===== config.mk =====
export PLATFORM = ihp-sg13g2
export DESIGN_NAME = keypad_scan
export DESIGN_NICKNAME = d
export VERILOG_FILES = /design/src/rtl/keypad_pkg.sv /design/src/rtl/code_entry_reg.sv /design/src/rtl/keypad_scan.sv
export SDC_FILE = /design/constraint.sdc
export NUM_CORES = 1
export LEC_CHECK = 0
export ABC_AREA = 1
export BUFFER_PORTS_ARGS = -buffer_cell sg13g2_buf_1
export CAP_MARGIN = 20
export CORE_ASPECT_RATIO = 2
export CORE_MARGIN = 25
export CORE_UTILIZATION = 59
export CTS_BUF_LIST = sg13g2_buf_16
export DETAILED_ROUTE_END_ITERATION = 7
export PLACE_DENSITY = 0.82
export SYNTH_ARGS = -nofsm -noshare
export SYNTH_HDL_FRONTEND = slang
export SYNTH_SLANG_ARGS = --single-unit

===== constraint.sdc =====
create_clock -name clk -period 1.6 [get_ports clk]
set_input_delay 0 -clock clk [delete_from_list [all_inputs] [get_ports clk]]
set_output_delay 0 -clock clk [all_outputs]
set_load 0.005 [all_outputs]

===== src/rtl/keypad_pkg.sv =====
// Shared constants for the 4x4 keypad scanner: FSM encodings, key map and
// row decode helpers used by the scanner and the code-entry register.
package keypad_pkg;

  localparam int unsigned ROWS       = 4;
  localparam int unsigned COLS       = 4;
  localparam int unsigned CODE_W     = 4;
  localparam int unsigned MAX_DIGITS = 4;
  localparam int unsigned DIGITS_W   = CODE_W * MAX_DIGITS;
  localparam int unsigned CNT_W      = 3;

  localparam logic [1:0] ST_SCAN     = 2'd0;
  localparam logic [1:0] ST_DEBOUNCE = 2'd1;
  localparam logic [1:0] ST_PRESSED  = 2'd2;
  localparam logic [1:0] ST_RELEASE  = 2'd3;

  localparam logic [CODE_W-1:0] KEY_BKSP  = 4'hB;
  localparam logic [CODE_W-1:0] KEY_CLR   = 4'hC;
  localparam logic [CODE_W-1:0] KEY_ENTER = 4'hE;

  // Nibble at index {row,col}: rows are 1 2 3 A / 4 5 6 B / 7 8 9 C / E 0 F D
  localparam logic [ROWS*COLS*CODE_W-1:0] KEY_MAP = 64'hDF0E_C987_B654_A321;

  function automatic logic [1:0] row_index(input logic [ROWS-1:0] rows_n);
    logic [1:0] idx;
    idx = 2'd0;
    case (rows_n)
      4'b1110: idx = 2'd0;
      4'b1101: idx = 2'd1;
      4'b1011: idx = 2'd2;
      4'b0111: idx = 2'd3;
      default: idx = 2'd0;
    endcase
    return idx;
  endfunction

  function automatic logic [CODE_W-1:0] key_lookup(input logic [1:0] row,
                                                    input logic [1:0] col);
    logic [5:0] base;
    base = {row, col, 2'b00};
    return KEY_MAP[base +: CODE_W];
  endfunction

  function automatic logic single_row_low(input logic [ROWS-1:0] rows_n);
    return $onehot(~rows_n);
  endfunction

endpackage


===== src/rtl/code_entry_reg.sv =====
// Accumulates accepted digit keys into a 4-digit BCD word and handles
// backspace, clear and enter keys.
module code_entry_reg
  import keypad_pkg::*;
(
  input  logic                clk,
  input  logic                rst,
  input  logic                key_valid,
  input  logic [CODE_W-1:0]   key_code,
  output logic [DIGITS_W-1:0] digits,
  output logic [CNT_W-1:0]    digit_cnt,
  output logic                enter
);

  localparam logic [CNT_W-1:0]  CNT_FULL  = CNT_W'(MAX_DIGITS);
  localparam logic [CODE_W-1:0] DIGIT_MAX = CODE_W'(9);

  always_ff @(posedge clk) begin
    if (!rst) begin
      digits    <= '0;
      digit_cnt <= '0;
      enter     <= 1'b0;
    end else begin
      enter <= 1'b0;
      if (key_valid) begin
        if (key_code <= DIGIT_MAX) begin
          // A full entry silently drops further digits
          if (digit_cnt < CNT_FULL) begin
            digits    <= {digits[DIGITS_W-CODE_W-1:0], key_code};
            digit_cnt <= digit_cnt + CNT_W'(1);
          end
        end else begin
          case (key_code)
            KEY_BKSP: begin
              digits <= {CODE_W'(0), digits[DIGITS_W-1:CODE_W]};
              if (digit_cnt != '0) begin
                digit_cnt <= digit_cnt - CNT_W'(1);
              end
            end
            KEY_CLR: begin
              digits    <= '0;
              digit_cnt <= '0;
            end
            KEY_ENTER: enter <= 1'b1;
            default: ;
          endcase
        end
      end
    end
  end

endmodule


===== src/rtl/keypad_scan.sv =====
// 4x4 keypad column scanner with row synchroniser, tick-based debounce and
// one-shot press detection feeding the code-entry register.
module keypad_scan
  import keypad_pkg::*;
#(
  parameter int unsigned SCAN_DIV       = 50000,
  parameter int unsigned DEBOUNCE_TICKS = 4
) (
  input  logic                clk,
  input  logic                rst,
  input  logic                en,
  input  logic [ROWS-1:0]     row_in,
  output logic [COLS-1:0]     col_out,
  output logic                key_valid,
  output logic [CODE_W-1:0]   key_code,
  output logic [DIGITS_W-1:0] digits,
  output logic [CNT_W-1:0]    digit_cnt,
  output logic                enter
);

  localparam int unsigned DIV_W = (SCAN_DIV > 1) ? $clog2(SCAN_DIV) : 1;
  localparam int unsigned DB_W  = $clog2(DEBOUNCE_TICKS + 1);
  localparam logic [DIV_W-1:0] DIV_LAST = DIV_W'(SCAN_DIV - 1);
  localparam logic [DB_W-1:0]  DB_LAST  = DB_W'(DEBOUNCE_TICKS - 1);

  logic [ROWS-1:0]   row_meta;
  logic [ROWS-1:0]   row_sync;
  logic [DIV_W-1:0]  div_cnt;
  logic              tick;

  logic [1:0]        state;
  logic [1:0]        state_nx;
  logic [DB_W-1:0]   db_cnt;
  logic [DB_W-1:0]   db_cnt_nx;
  logic [1:0]        col_idx;
  logic [1:0]        col_nx;
  logic [ROWS-1:0]   row_lat;
  logic [ROWS-1:0]   row_lat_nx;
  logic              press_c;
  logic [CODE_W-1:0] code_c;

  // Rows are asynchronous to clk
  always_ff @(posedge clk) begin
    if (!rst) begin
      row_meta <= '1;
      row_sync <= '1;
    end else begin
      row_meta <= row_in;
      row_sync <= row_meta;
    end
  end

  // Scan tick divider, parked while disabled
  always_ff @(posedge clk) begin
    if (!rst) begin
      div_cnt <= '0;
    end else if (!en || div_cnt == DIV_LAST) begin
      div_cnt <= '0;
    end else begin
      div_cnt <= div_cnt + DIV_W'(1);
    end
  end

  assign tick = en && (div_cnt == DIV_LAST);

  // Next-state logic for the scan / debounce / release sequence
  always_comb begin
    state_nx   = state;
    db_cnt_nx  = db_cnt;
    col_nx     = col_idx;
    row_lat_nx = row_lat;
    press_c    = 1'b0;
    code_c     = key_lookup(row_index(row_lat), col_idx);

    if (!en) begin
      state_nx  = ST_SCAN;
      db_cnt_nx = '0;
      col_nx    = 2'd0;
    end else begin
      case (state)
        ST_SCAN: begin
          if (tick) begin
            if (single_row_low(row_sync)) begin
              row_lat_nx = row_sync;
              db_cnt_nx  = DB_W'(1);
              state_nx   = ST_DEBOUNCE;
            end else begin
              col_nx = col_idx + 2'd1;
            end
          end
        end
        ST_DEBOUNCE: begin
          if (tick) begin
            // row_lat is one-hot-zero, so equality also rejects multi-row
            if (row_sync == row_lat) begin
              if (db_cnt >= DB_LAST) begin
                db_cnt_nx = '0;
                state_nx  = ST_PRESSED;
                press_c   = 1'b1;
              end else begin
                db_cnt_nx = db_cnt + DB_W'(1);
              end
            end else begin
              db_cnt_nx = '0;
              col_nx    = col_idx + 2'd1;
              state_nx  = ST_SCAN;
            end
          end
        end
        ST_PRESSED: begin
          db_cnt_nx = '0;
          state_nx  = ST_RELEASE;
        end
        ST_RELEASE: begin
          if (tick) begin
            if (row_sync == '1) begin
              if (db_cnt >= DB_LAST) begin
                db_cnt_nx = '0;
                col_nx    = col_idx + 2'd1;
                state_nx  = ST_SCAN;
              end else begin
                db_cnt_nx = db_cnt + DB_W'(1);
              end
            end else begin
              db_cnt_nx = '0;
            end
          end
        end
        default: begin
          state_nx  = ST_SCAN;
          db_cnt_nx = '0;
        end
      endcase
    end
  end

  // key_valid rises on the same edge that enters PRESSED
  always_ff @(posedge clk) begin
    if (!rst) begin
      state     <= ST_SCAN;
      db_cnt    <= '0;
      col_idx   <= 2'd0;
      row_lat   <= '1;
      col_out   <= 4'b1110;
      key_valid <= 1'b0;
      key_code  <= '0;
    end else begin
      state     <= state_nx;
      db_cnt    <= db_cnt_nx;
      col_idx   <= col_nx;
      row_lat   <= row_lat_nx;
      col_out   <= en ? ~(COLS'(1) << col_nx) : '1;
      key_valid <= press_c;
      if (press_c) begin
        key_code <= code_c;
      end
    end
  end

  code_entry_reg u_code_entry (
    .clk       (clk),
    .rst       (rst),
    .key_valid (press_c),
    .key_code  (code_c),
    .digits    (digits),
    .digit_cnt (digit_cnt),
    .enter     (enter)
  );

endmodule


==> results.py, run 1 <==
metrics = {
    "setup_path": {
        "r2r_slack_ps": -50,
        "crit_fanout": 6,
        "end_kind": "register",
        "worstPathRequired_ps": 1690,
        "crit_arrival_ps": 1750,
        "start_kind": "register",
        "criticalPathCategory": "reg -> reg",
    },
    "detailed_routing": {
        "wl_um": 12400,
        "wl_metal4_um": 1350,
        "drt_iter0_drc": 270,
        "drcViolationCount": 0,
        "viasPerCell": 5.55,
        "drtAntennaViolNets": 0,
        "num_vias": 3265,
        "wl_metal3_um": 3790,
        "drt-metal2-wl_um": 7280,
        "drt-pass1-iter-count": 4,
        "wl_per_cell_um": 21.1,
    },
    "clocking": {
        "path_clk_slew_ps": 20,
        "root_buffer": "buf_16",
        "clock_latency_ps": 210,
        "cts_buffers": 17,
        "cts_num_sinks": 63,
        "cts_max_path_buffers": 2,
        "htree_levels": 4,
        "cts_tree": "built",
    },
    "timing": {
        "drv_fanout": 1,
        "maxSlewHeadroom_pct": 89.8,
        "worst_slack_ps": -54.9,
        "finalClockSkew_ps": 9.19,
        "drv_slew": 0,
        "fin_crit_sh_pct": 103,
        "worst_pin_slew_ps": 257,
        "hold_slack_ps": 60.8,
        "final-hold-violation-count": 0,
        "grt_setup_unrepaired": "yes",
        "setup_viol": 13,
        "period_minus_slack_ps": 1650,
        "fmax_mhz": 604,
        "setup_tns_ps": -233,
    },
    "yosys": {
        "synth.top_cell.area_share_pct": 50.9,
        "syn_inst": 419,
        "ys_seq_area_share_pct": 50.9,
        "ys_top_cells_by_area": "dfrbpq_1, nand2_1, nor2_1",
        "ys_ff_latch": 63,
        "synth_warnings": 1,
        "synth_top_area_cell": "dfrbpq_1",
        "syn_area_sq_um": 6070,
        "syn_area_per_cell_sq_um": 14.5,
        "ys.flop_type": "dfrbpq_1",
        "synth_cell_type_count": 29,
    },
    "finish": {
        "drive_gt1_share_pct": 12.9,
        "final_area_sq_um": 8120,
        "antenna-diode-count": 0,
        "final_util_pct": 81.8,
        "nets": 596,
        "area_growth_pct": 33.8,
    },
    "global_route": {
        "grt_pass1_wl_um": 18300,
        "grt_overflow": 0,
        "grt_pass1_vias": 2864,
        "grt_max_degree": 17,
        "grt_use_total_pct": 7.21,
        "antenna_found_initial": 0,
    },
    "placed_design": {
        "place.gp.congestion": 0.496,
        "port_buffers": 35,
        "place_hpwl_um": 8760,
        "placed_cell_area_sq_um": 6860,
    },
    "die": {
        "tap_cells": 0,
        "die-area_sq_um": 23500,
        "num_rows": 37,
        "fp.dieH_um": 193,
        "fp.dieW_um": 122,
        "core_sq_um": 9940,
        "start_util_pct": 61.1,
        "ios": 36,
    },
    "power_and_ir_drop": {
        "leakage_nw": 177,
        "ir_drop_v": 0.00544,
        "p_per_area_nw_per_um2": 524,
    },
    "outcome": {
        "violations": "fanout limit, setup timing",
        "status": "finished with violations",
    },
    "job": {
        "maxCapViolations": 0,
    },
    "hold_path": {
        "hold_path.class": "in -> reg",
    },
}
==> sequential cells by signal (all words and copies together) (netlist names), 3 cells and up <==
signal                  count
row_sync                    4
col_out                     4
div_cnt                    16
row_meta                    4
u_code_entry.digit_cnt      3
u_code_entry.digits        16
key_code                    4
row_lat                     4
==> layer usage <==
metal	part of all wire (%)	track usage, %
Metal5	0	0
Metal3	30	7.61
Metal2	59	22.4
Metal4	11	0.519
==> timing repair <==
action / 4_1_cts / 5_1_grt
gates resized for setup: 3 / 26
setup buffers: 2 / 38
pin swaps: 0 / 22
endpoints found under the setup margin: 11 / 29
hold buffers: 4 / 0
hold endpoints to repair: 4 / 0
==> worst max-delay path, cell delays in order, from the launching register on <==
cell and delay (ps):
dfrbpq_2 200, inv_2 40, nor2_2 80, inv_2 40
a21oi_2 170, buf_1 140, nor2_2 50, nor2_2 120
nand3_1 170, nor2b_1 110, nor2_2 80, buf_8 90
buf_2 80, o21ai_1 100, nor2_1 70
==> stage by stage <==
step           worst slack (ps)  instances  total power (W)
5_1_grt                    -142        588          0.00435
3_3_place_gp              -13.9        526          0.00218
2_1_floorplan               210        481          0.00217
4_1_cts                    3.49        550          0.00427
6_report                  -54.9        588          0.00425
3_5_place_dp              -34.0        526          0.00218
==> cell type report <==
class | count | area, sq um
tie cells | 63 | 457
repair buffers | 98 | 851
inverters | 46 | 265
flip-flops and latches | 63 | 3090
clock inverters | 1 | 5.44
fillers | 372 | 1810
multi-input cells | 300 | 2680
clock buffers | 17 | 771
==> where the power goes <==
part,internal (W),switching (W)
Clock,0.00153,0.000546
Combinational,0.0000219,0.0000481
Sequential,0.00211,0.00000436
==> cells in the final DEF (no fill, tap or decap), types with 16 or more instances in the layout <==
master,n
buf_1,85
nand2_1,63
nor2_1,63
tiehi,63
dfrbpq_1,60
inv_1,39
nor3_1,23
o21ai_1,22
nand3_1,21
nor2b_1,18
buf_16,18
nand2_2,17
a21oi_1,16
==> synth_stat cells (5+ instances only) <==
cell / n
nor2b_1: 18
nand2b_1: 9
inv_1: 42
buf_1: 5
nand3_1: 21
dfrbpq_1: 63
nand4_1: 6
a22oi_1: 10
nor2_2: 6
nand2_1: 71
o21ai_1: 22
nor3_1: 25
nand2_2: 9
a21oi_1: 17
nor2_1: 67
==> final timing paths <==
path / from / endpoint / cells past startpoint
worst max-delay path: row_lat[2]$_SDFFE_PN1P_ / u_code_entry.digits[1]$_SDFFE_PN0P_ / 14
worst min register to register: row_meta[1]$_SDFF_PN1_ / row_sync[1]$_SDFF_PN1_ / 1
worst min-delay path: rst / u_code_entry.digits[5]$_SDFFE_PN0P_ / 3
worst max register to register: row_lat[2]$_SDFFE_PN1P_ / u_code_entry.digits[1]$_SDFFE_PN0P_ / 14
==> cells by family (layout without fill, tap and decap cells) <==
logic type / Yosys count / in the layout / share of synthesized area, %
buf+inv: 55 / 162 / 5.92
xor+xnor: 6 / 6 / 1.44
other cells: 1 / 63 / 0.120
simple gates: 242 / 242 / 33.4
compound gates: 52 / 52 / 8.31
flops: 63 / 63 / 50.9
No activity file was read; power rests on OpenSTA's default activity.
==> run 2, diff against run 1 <==
- CORE_ASPECT_RATIO: 2 -> 0.5
- SLEW_MARGIN: unset -> 20
==> results.py, run 2 (synthesized netlist as in run 1, its figures left out) <==
metrics = {
    "hold_path": {
        "hold_path_depth": 2,
        "hp-start": "rst",
        "hold_path.class": "in -> reg",
        "hold_end": "row_lat[0]$_SDFFE_PN1P_",
    },
    "detailed_routing": {
        "num_vias": 3075,
        "drtAntennaViolNets": 0,
        "drcViolationCount": 0,
        "drt_iter0_drc": 256,
        "drt-pass1-iter-count": 4,
        "viasPerCell": 5.47,
        "wl_um": 10900,
        "wl_per_cell_um": 19.4,
    },
    "setup_path": {
        "r2r_slack_ps": 30,
        "criticalPathCategory": "reg -> reg",
        "worstPathRequired_ps": 1690,
        "start_kind": "register",
        "rr_worst_depth": 14,
        "crit_arrival_ps": 1660,
        "crit_fanout": 8,
        "r2r_start": "row_lat[2]$_SDFFE_PN1P_",
        "end_kind": "register",
        "reg2reg_to": "u_code_entry.digits[10]$_SDFFE_PN0P_",
    },
    "clocking": {
        "clock_latency_ps": 210,
        "cts_tree": "built",
        "cts_max_path_buffers": 2,
        "htree_levels": 4,
        "path_clk_slew_ps": 20,
        "cts_num_sinks": 63,
        "cts_buffers": 17,
        "root_buffer": "buf_16",
    },
    "global_route": {
        "grt_max_degree": 17,
        "grt_pass1_vias": 2907,
        "grt_use_total_pct": 6.45,
        "grt_overflow": 0,
        "antenna_found_initial": 0,
        "grt_pass1_wl_um": 17200,
    },
    "power_and_ir_drop": {
        "internal_power_w": 0.00366,
        "power_frac_clock_pct": 48.7,
        "pwr-share-comb_pct": 1.7,
        "ir_drop_v": 0.00614,
        "p_per_area_nw_per_um2": 542,
        "p_switching_w": 0.000591,
        "leakage_nw": 174,
        "p_seq_share_pct": 49.7,
        "netSwitchingFraction_pct": 13.9,
    },
    "timing": {
        "setup_viol": 0,
        "setup_tns_ps": 0,
        "grt_setup_unrepaired": "yes",
        "fin_crit_sh_pct": 97.9,
        "finalClockSkew_ps": 8.48,
        "drv_slew": 0,
        "maxSlewHeadroom_pct": 90.9,
        "drv_fanout": 1,
        "final-hold-violation-count": 0,
        "period_minus_slack_ps": 1570,
        "fmax_mhz": 638,
        "worst_pin_slew_ps": 229,
        "hold_slack_ps": 13.4,
    },
    "finish": {
        "drive_gt1_share_pct": 11.9,
        "seq_area_sq_um": 3090,
        "fill_cells": 381,
        "multi_input_area_sq_um": 2660,
        "final_common_cell": "nand2_1",
        "area_growth_pct": 29.2,
        "antenna-diode-count": 0,
        "reg_top3": "div_cnt: 16 flops, u_code_entry.digits: 16 flops",
        "final_cell_mix": "nand2_1, nor2_1, tiehi",
        "nets": 570,
    },
    "die": {
        "die-area_sq_um": 23500,
        "tap_cells": 0,
        "num_rows": 18,
        "fp.dieW_um": 193,
        "start_util_pct": 62.6,
        "fp.dieH_um": 122,
        "ios": 36,
        "core_sq_um": 9700,
    },
    "job": {
        "maxCapViolations": 0,
    },
    "placed_design": {
        "place_hpwl_um": 7830,
        "place.gp.congestion": 0.527,
        "port_buffers": 35,
    },
    "outcome": {
        "violations": "fanout limit",
        "status": "finished with violations",
    },
}
run 2: cell types whose count changed in the layout (fill, tap and decap cells not counted), sizes merged:
cell,before,now
buf,111,85
run 2: area by class of cell:
type	count	share of cell area [%]
Sequential cell	63	39.4
Multi-Input combinational cell	300	33.9
Clock buffer	17	9.83
Timing Repair Buffer	72	7.57
Tie cell	63	5.83
Inverter	46	3.33
Clock inverter	1	0.0694
run 2: power groups by stage:
stage | Clock (W) | Sequential (W) | Combinational (W)
2_1_floorplan | 0 | 0.00212 | 0.0000440
3_3_place_gp | 0 | 0.00212 | 0.0000585
3_5_place_dp | 0 | 0.00212 | 0.0000592
4_1_cts | 0.00210 | 0.00211 | 0.0000656
5_1_grt | 0.00217 | 0.00211 | 0.0000817
6_report | 0.00207 | 0.00211 | 0.0000710
run 2: worst max-delay path, stage by stage (launching register included):
cell and delay, ps:
dfrbpq_2 210, inv_2 50, nor2_2 70, inv_1 50
a21oi_2 170, inv_2 60, nand3_1 60, nand3_1 150
buf_2 120, nand2_2 40, buf_4 110, buf_4 110
a22oi_1 90, nor2b_2 110, nor2_1 50
run 2: how the worst max path moves through the flow:
stage / start / end / slack (ps) / cells past startpoint
2_1_floorplan: row_lat[3]$_SDFFE_PN1P_ / u_code_entry.digit_cnt[2]$_SDFFE_PN0P_ / 210 / 13
3_3_place_gp: div_cnt[0]$_SDFF_PP0_ / u_code_entry.digit_cnt[1]$_SDFFE_PN0P_ / 90 / 12
3_5_place_dp: div_cnt[0]$_SDFF_PP0_ / u_code_entry.digit_cnt[1]$_SDFFE_PN0P_ / 7 / 12
4_1_cts: div_cnt[0]$_SDFF_PP0_ / u_code_entry.digit_cnt[1]$_SDFFE_PN0P_ / 20 / 12
5_1_grt: row_lat[2]$_SDFFE_PN1P_ / u_code_entry.digits[10]$_SDFFE_PN0P_ / -80 / 14
6_report: row_lat[2]$_SDFFE_PN1P_ / u_code_entry.digits[10]$_SDFFE_PN0P_ / 30 / 14
run 2: per-stage QoR:
step / cells / worst slack [ps] / power [W] / utilization (%) / cell area [sq um]
5_1_grt: 562 / -76.3 / 0.00436 / 80.8 / 7840
2_1_floorplan: 481 / 210 / 0.00217 / - / 6520
3_5_place_dp: 526 / 7.40 / 0.00218 / 70.3 / 6820
3_3_place_gp: 526 / 93.0 / 0.00218 / 70.3 / 6820
6_report: 562 / 33.8 / 0.00425 / 80.8 / 7840
4_1_cts: 548 / 23.0 / 0.00427 / 79.0 / 7670
run 2: per-layer routing:
metal	wire length (um)	part of all wire, %	global-route usage (%)	up-vias
Metal1	-	-	-	1639
Metal2	6010	55	17.2	1340
Metal3	4450	41	9.56	96
Metal4	436	4.0	0	0
Metal5	0	0	0	-
run 2: what timing repair did:
item,in CTS,in global routing
pin swaps,0,9
hold endpoints to repair,4,0
resized for setup,1,20
gates cloned,0,0
setup buffers,0,14
hold buffers,4,0
setup endpoints to repair,2,27
==> run 3, diff against run 2 <==
- CELL_PAD_IN_SITES_DETAIL_PLACEMENT: unset -> 1
- CELL_PAD_IN_SITES_GLOBAL_PLACEMENT: unset -> 1
- CORE_UTILIZATION: 59 -> 46
- PLACE_DENSITY: 0.82 -> unset
- PLACE_DENSITY_LB_ADDON: unset -> 0.15
==> results.py, run 3 (synthesized netlist as in run 1, its figures left out) <==
metrics = {
    "clocking": {
        "cts_num_sinks": 63,
        "cts_buffers": 17,
        "cts_tree": "built",
        "path_clk_slew_ps": 20,
        "cts_max_path_buffers": 2,
        "clock_latency_ps": 210,
        "root_buffer": "buf_16",
        "htree_levels": 4,
    },
    "power_and_ir_drop": {
        "ir_drop_v": 0.0315,
        "p_per_area_nw_per_um2": 527,
        "power_w": 0.00427,
        "leakage_nw": 278,
    },
    "setup_path": {
        "reg2reg_to": "u_code_entry.digits[5]$_SDFFE_PN0P_",
        "critical_path.most_common_cell": "nand2_2",
        "crit_fanout": 6,
        "start_kind": "register",
        "end_kind": "register",
        "crit_arrival_ps": 1640,
        "cp_num_buf_inv": 2,
        "worstPathRequired_ps": 1680,
        "criticalPathCategory": "reg -> reg",
        "critical_path.top_delay_family": "simple AND/OR/NAND/NOR gates",
        "r2r_start": "row_lat[1]$_SDFFE_PN1P_",
        "critPathMaxStageDelay_ps": 200,
        "rr_worst_depth": 14,
        "r2r_slack_ps": 40,
        "path_cells": "buf_1, nand2_1, a21oi_2, nand2_2, nand2_1, nand2_2, nand3_1, nand2_2, nand2_2, nand2_2, nor2_2, buf_8, o21ai_1, nor2_1",
        "critPathSlowestCell": "dfrbpq_2",
    },
    "outcome": {
        "status": "finished with violations",
        "violations": "fanout limit",
    },
    "global_route": {
        "grt_overflow": 0,
        "grt_pass1_vias": 3114,
        "grt_use_total_pct": 5.77,
        "grt_max_degree": 17,
        "antenna_found_initial": 0,
        "grt_pass1_wl_um": 18700,
    },
    "timing": {
        "finalClockSkew_ps": 9.14,
        "grt_setup_unrepaired": "yes",
        "final-hold-violation-count": 0,
        "fin_crit_sh_pct": 97.4,
        "maxSlewHeadroom_pct": 90.3,
        "drv_slew": 0,
        "period_minus_slack_ps": 1560,
        "setup_viol": 0,
        "hold_slack_ps": 24.8,
        "worst_pin_slew_ps": 244,
        "drv_fanout": 1,
        "fmax_mhz": 642,
    },
    "detailed_routing": {
        "drcViolationCount": 0,
        "num_vias": 3079,
        "wl_um": 12600,
        "wl_per_cell_um": 21.4,
        "drt_iter0_drc": 183,
        "drt-pass1-iter-count": 4,
        "viasPerCell": 5.25,
        "drtAntennaViolNets": 0,
    },
    "placed_design": {
        "place_hpwl_um": 8890,
        "port_buffers": 35,
        "place.gp.congestion": 0.500,
        "placed_cell_area_sq_um": 6830,
    },
    "die": {
        "die-area_sq_um": 27900,
        "core_sq_um": 12800,
        "fp.dieW_um": 212,
        "ios": 36,
        "start_util_pct": 47.3,
        "tap_cells": 0,
        "num_rows": 21,
        "fp.dieH_um": 131,
    },
    "finish": {
        "area_growth_pct": 33.7,
        "final_area_sq_um": 8110,
        "final_common_cell": "buf_1",
        "drive_gt1_share_pct": 14.1,
        "reg_top3": "div_cnt: 16 flops, u_code_entry.digits: 16 flops",
        "nets": 595,
        "final_cell_mix": "buf_1, tiehi, nor2_1",
        "antenna-diode-count": 0,
    },
    "job": {
        "maxCapViolations": 0,
    },
    "hold_path": {
        "hp-start": "rst",
        "hold_end": "key_code[1]$_SDFFE_PN0P_",
        "hold_path.class": "in -> reg",
        "hold_path_depth": 3,
    },
}
-- run 3: cell count changes in the layout (fill, tap and decap cells not counted), sizes merged --
| cell | change |
|---|---|
| buf | +25 |
-- run 3: final cells by class --
type,count,area [sq um]
clock buffer,17,771
inverter,46,269
multi-input combinational,300,2710
clock inverter,1,5.44
fill,904,4730
timing repair buffer,97,806
sequential,63,3100
tie,63,457
-- run 3: tightest hold or removal path, stage by stage --
cell	delay (ps)
buf_1	90
o21ai_1	70
a21oi_1	40
-- run 3: routing by layer --
layer	routed length, um	global-route usage (%)	up-vias	share of wire [%]
Metal1	-	-	1681	-
Metal2	7380	14.9	1361	59
Metal3	4950	8.86	35	39
Metal4	231	0	2	1.8
Metal5	5	0	-	0.040
-- run 3: through the flow --
step | utilization [%] | setup slack, ps | std cells | setup TNS [ps]
floorplan | - | 210 | 481 | 0
global placement | 53.2 | -34.8 | 527 | -40.0
detailed placement | 53.2 | -81.4 | 527 | -335
CTS | 59.9 | 1.15 | 550 | 0
global route | 63.2 | -75.1 | 587 | -952
finish | 63.2 | 42.3 | 587 | 0
-- run 3: worst max path at each step --
| stage | from | endpoint | slack (ps) | cells after the start |
|---|---|---|---|---|
| 6_report | row_lat[1]$_SDFFE_PN1P_ | u_code_entry.digits[5]$_SDFFE_PN0P_ | 40 | 14 |
| 5_1_grt | div_cnt[1]$_SDFF_PP0_ | div_cnt[15]$_SDFF_PP0_ | -80 | 15 |
| 4_1_cts | div_cnt[0]$_SDFF_PP0_ | u_code_entry.digit_cnt[1]$_SDFFE_PN0P_ | 1 | 12 |
| 3_5_place_dp | div_cnt[0]$_SDFF_PP0_ | u_code_entry.digit_cnt[1]$_SDFFE_PN0P_ | -80 | 12 |
| 3_3_place_gp | div_cnt[0]$_SDFF_PP0_ | u_code_entry.digit_cnt[1]$_SDFFE_PN0P_ | -30 | 12 |
| 2_1_floorplan | row_lat[3]$_SDFFE_PN1P_ | u_code_entry.digit_cnt[2]$_SDFFE_PN0P_ | 210 | 13 |
-- run 3: timing repair --
item | 4_1_cts | 5_1_grt
endpoints found under the hold margin | 4 | 0
pin swaps | 1 | 30
setup buffers | 1 | 38
setup endpoints to repair | 9 | 30
hold buffers | 4 | 0
gates cloned | 0 | 0
gates resized for setup | 3 | 40
-- run 3: power by group --
part / total [W] / internal, W / switching, W
Combinational: 0.0000725 / 0.0000240 / 0.0000485
Clock: 0.00209 / 0.00153 / 0.000559
Sequential: 0.00211 / 0.00211 / 0.00000464
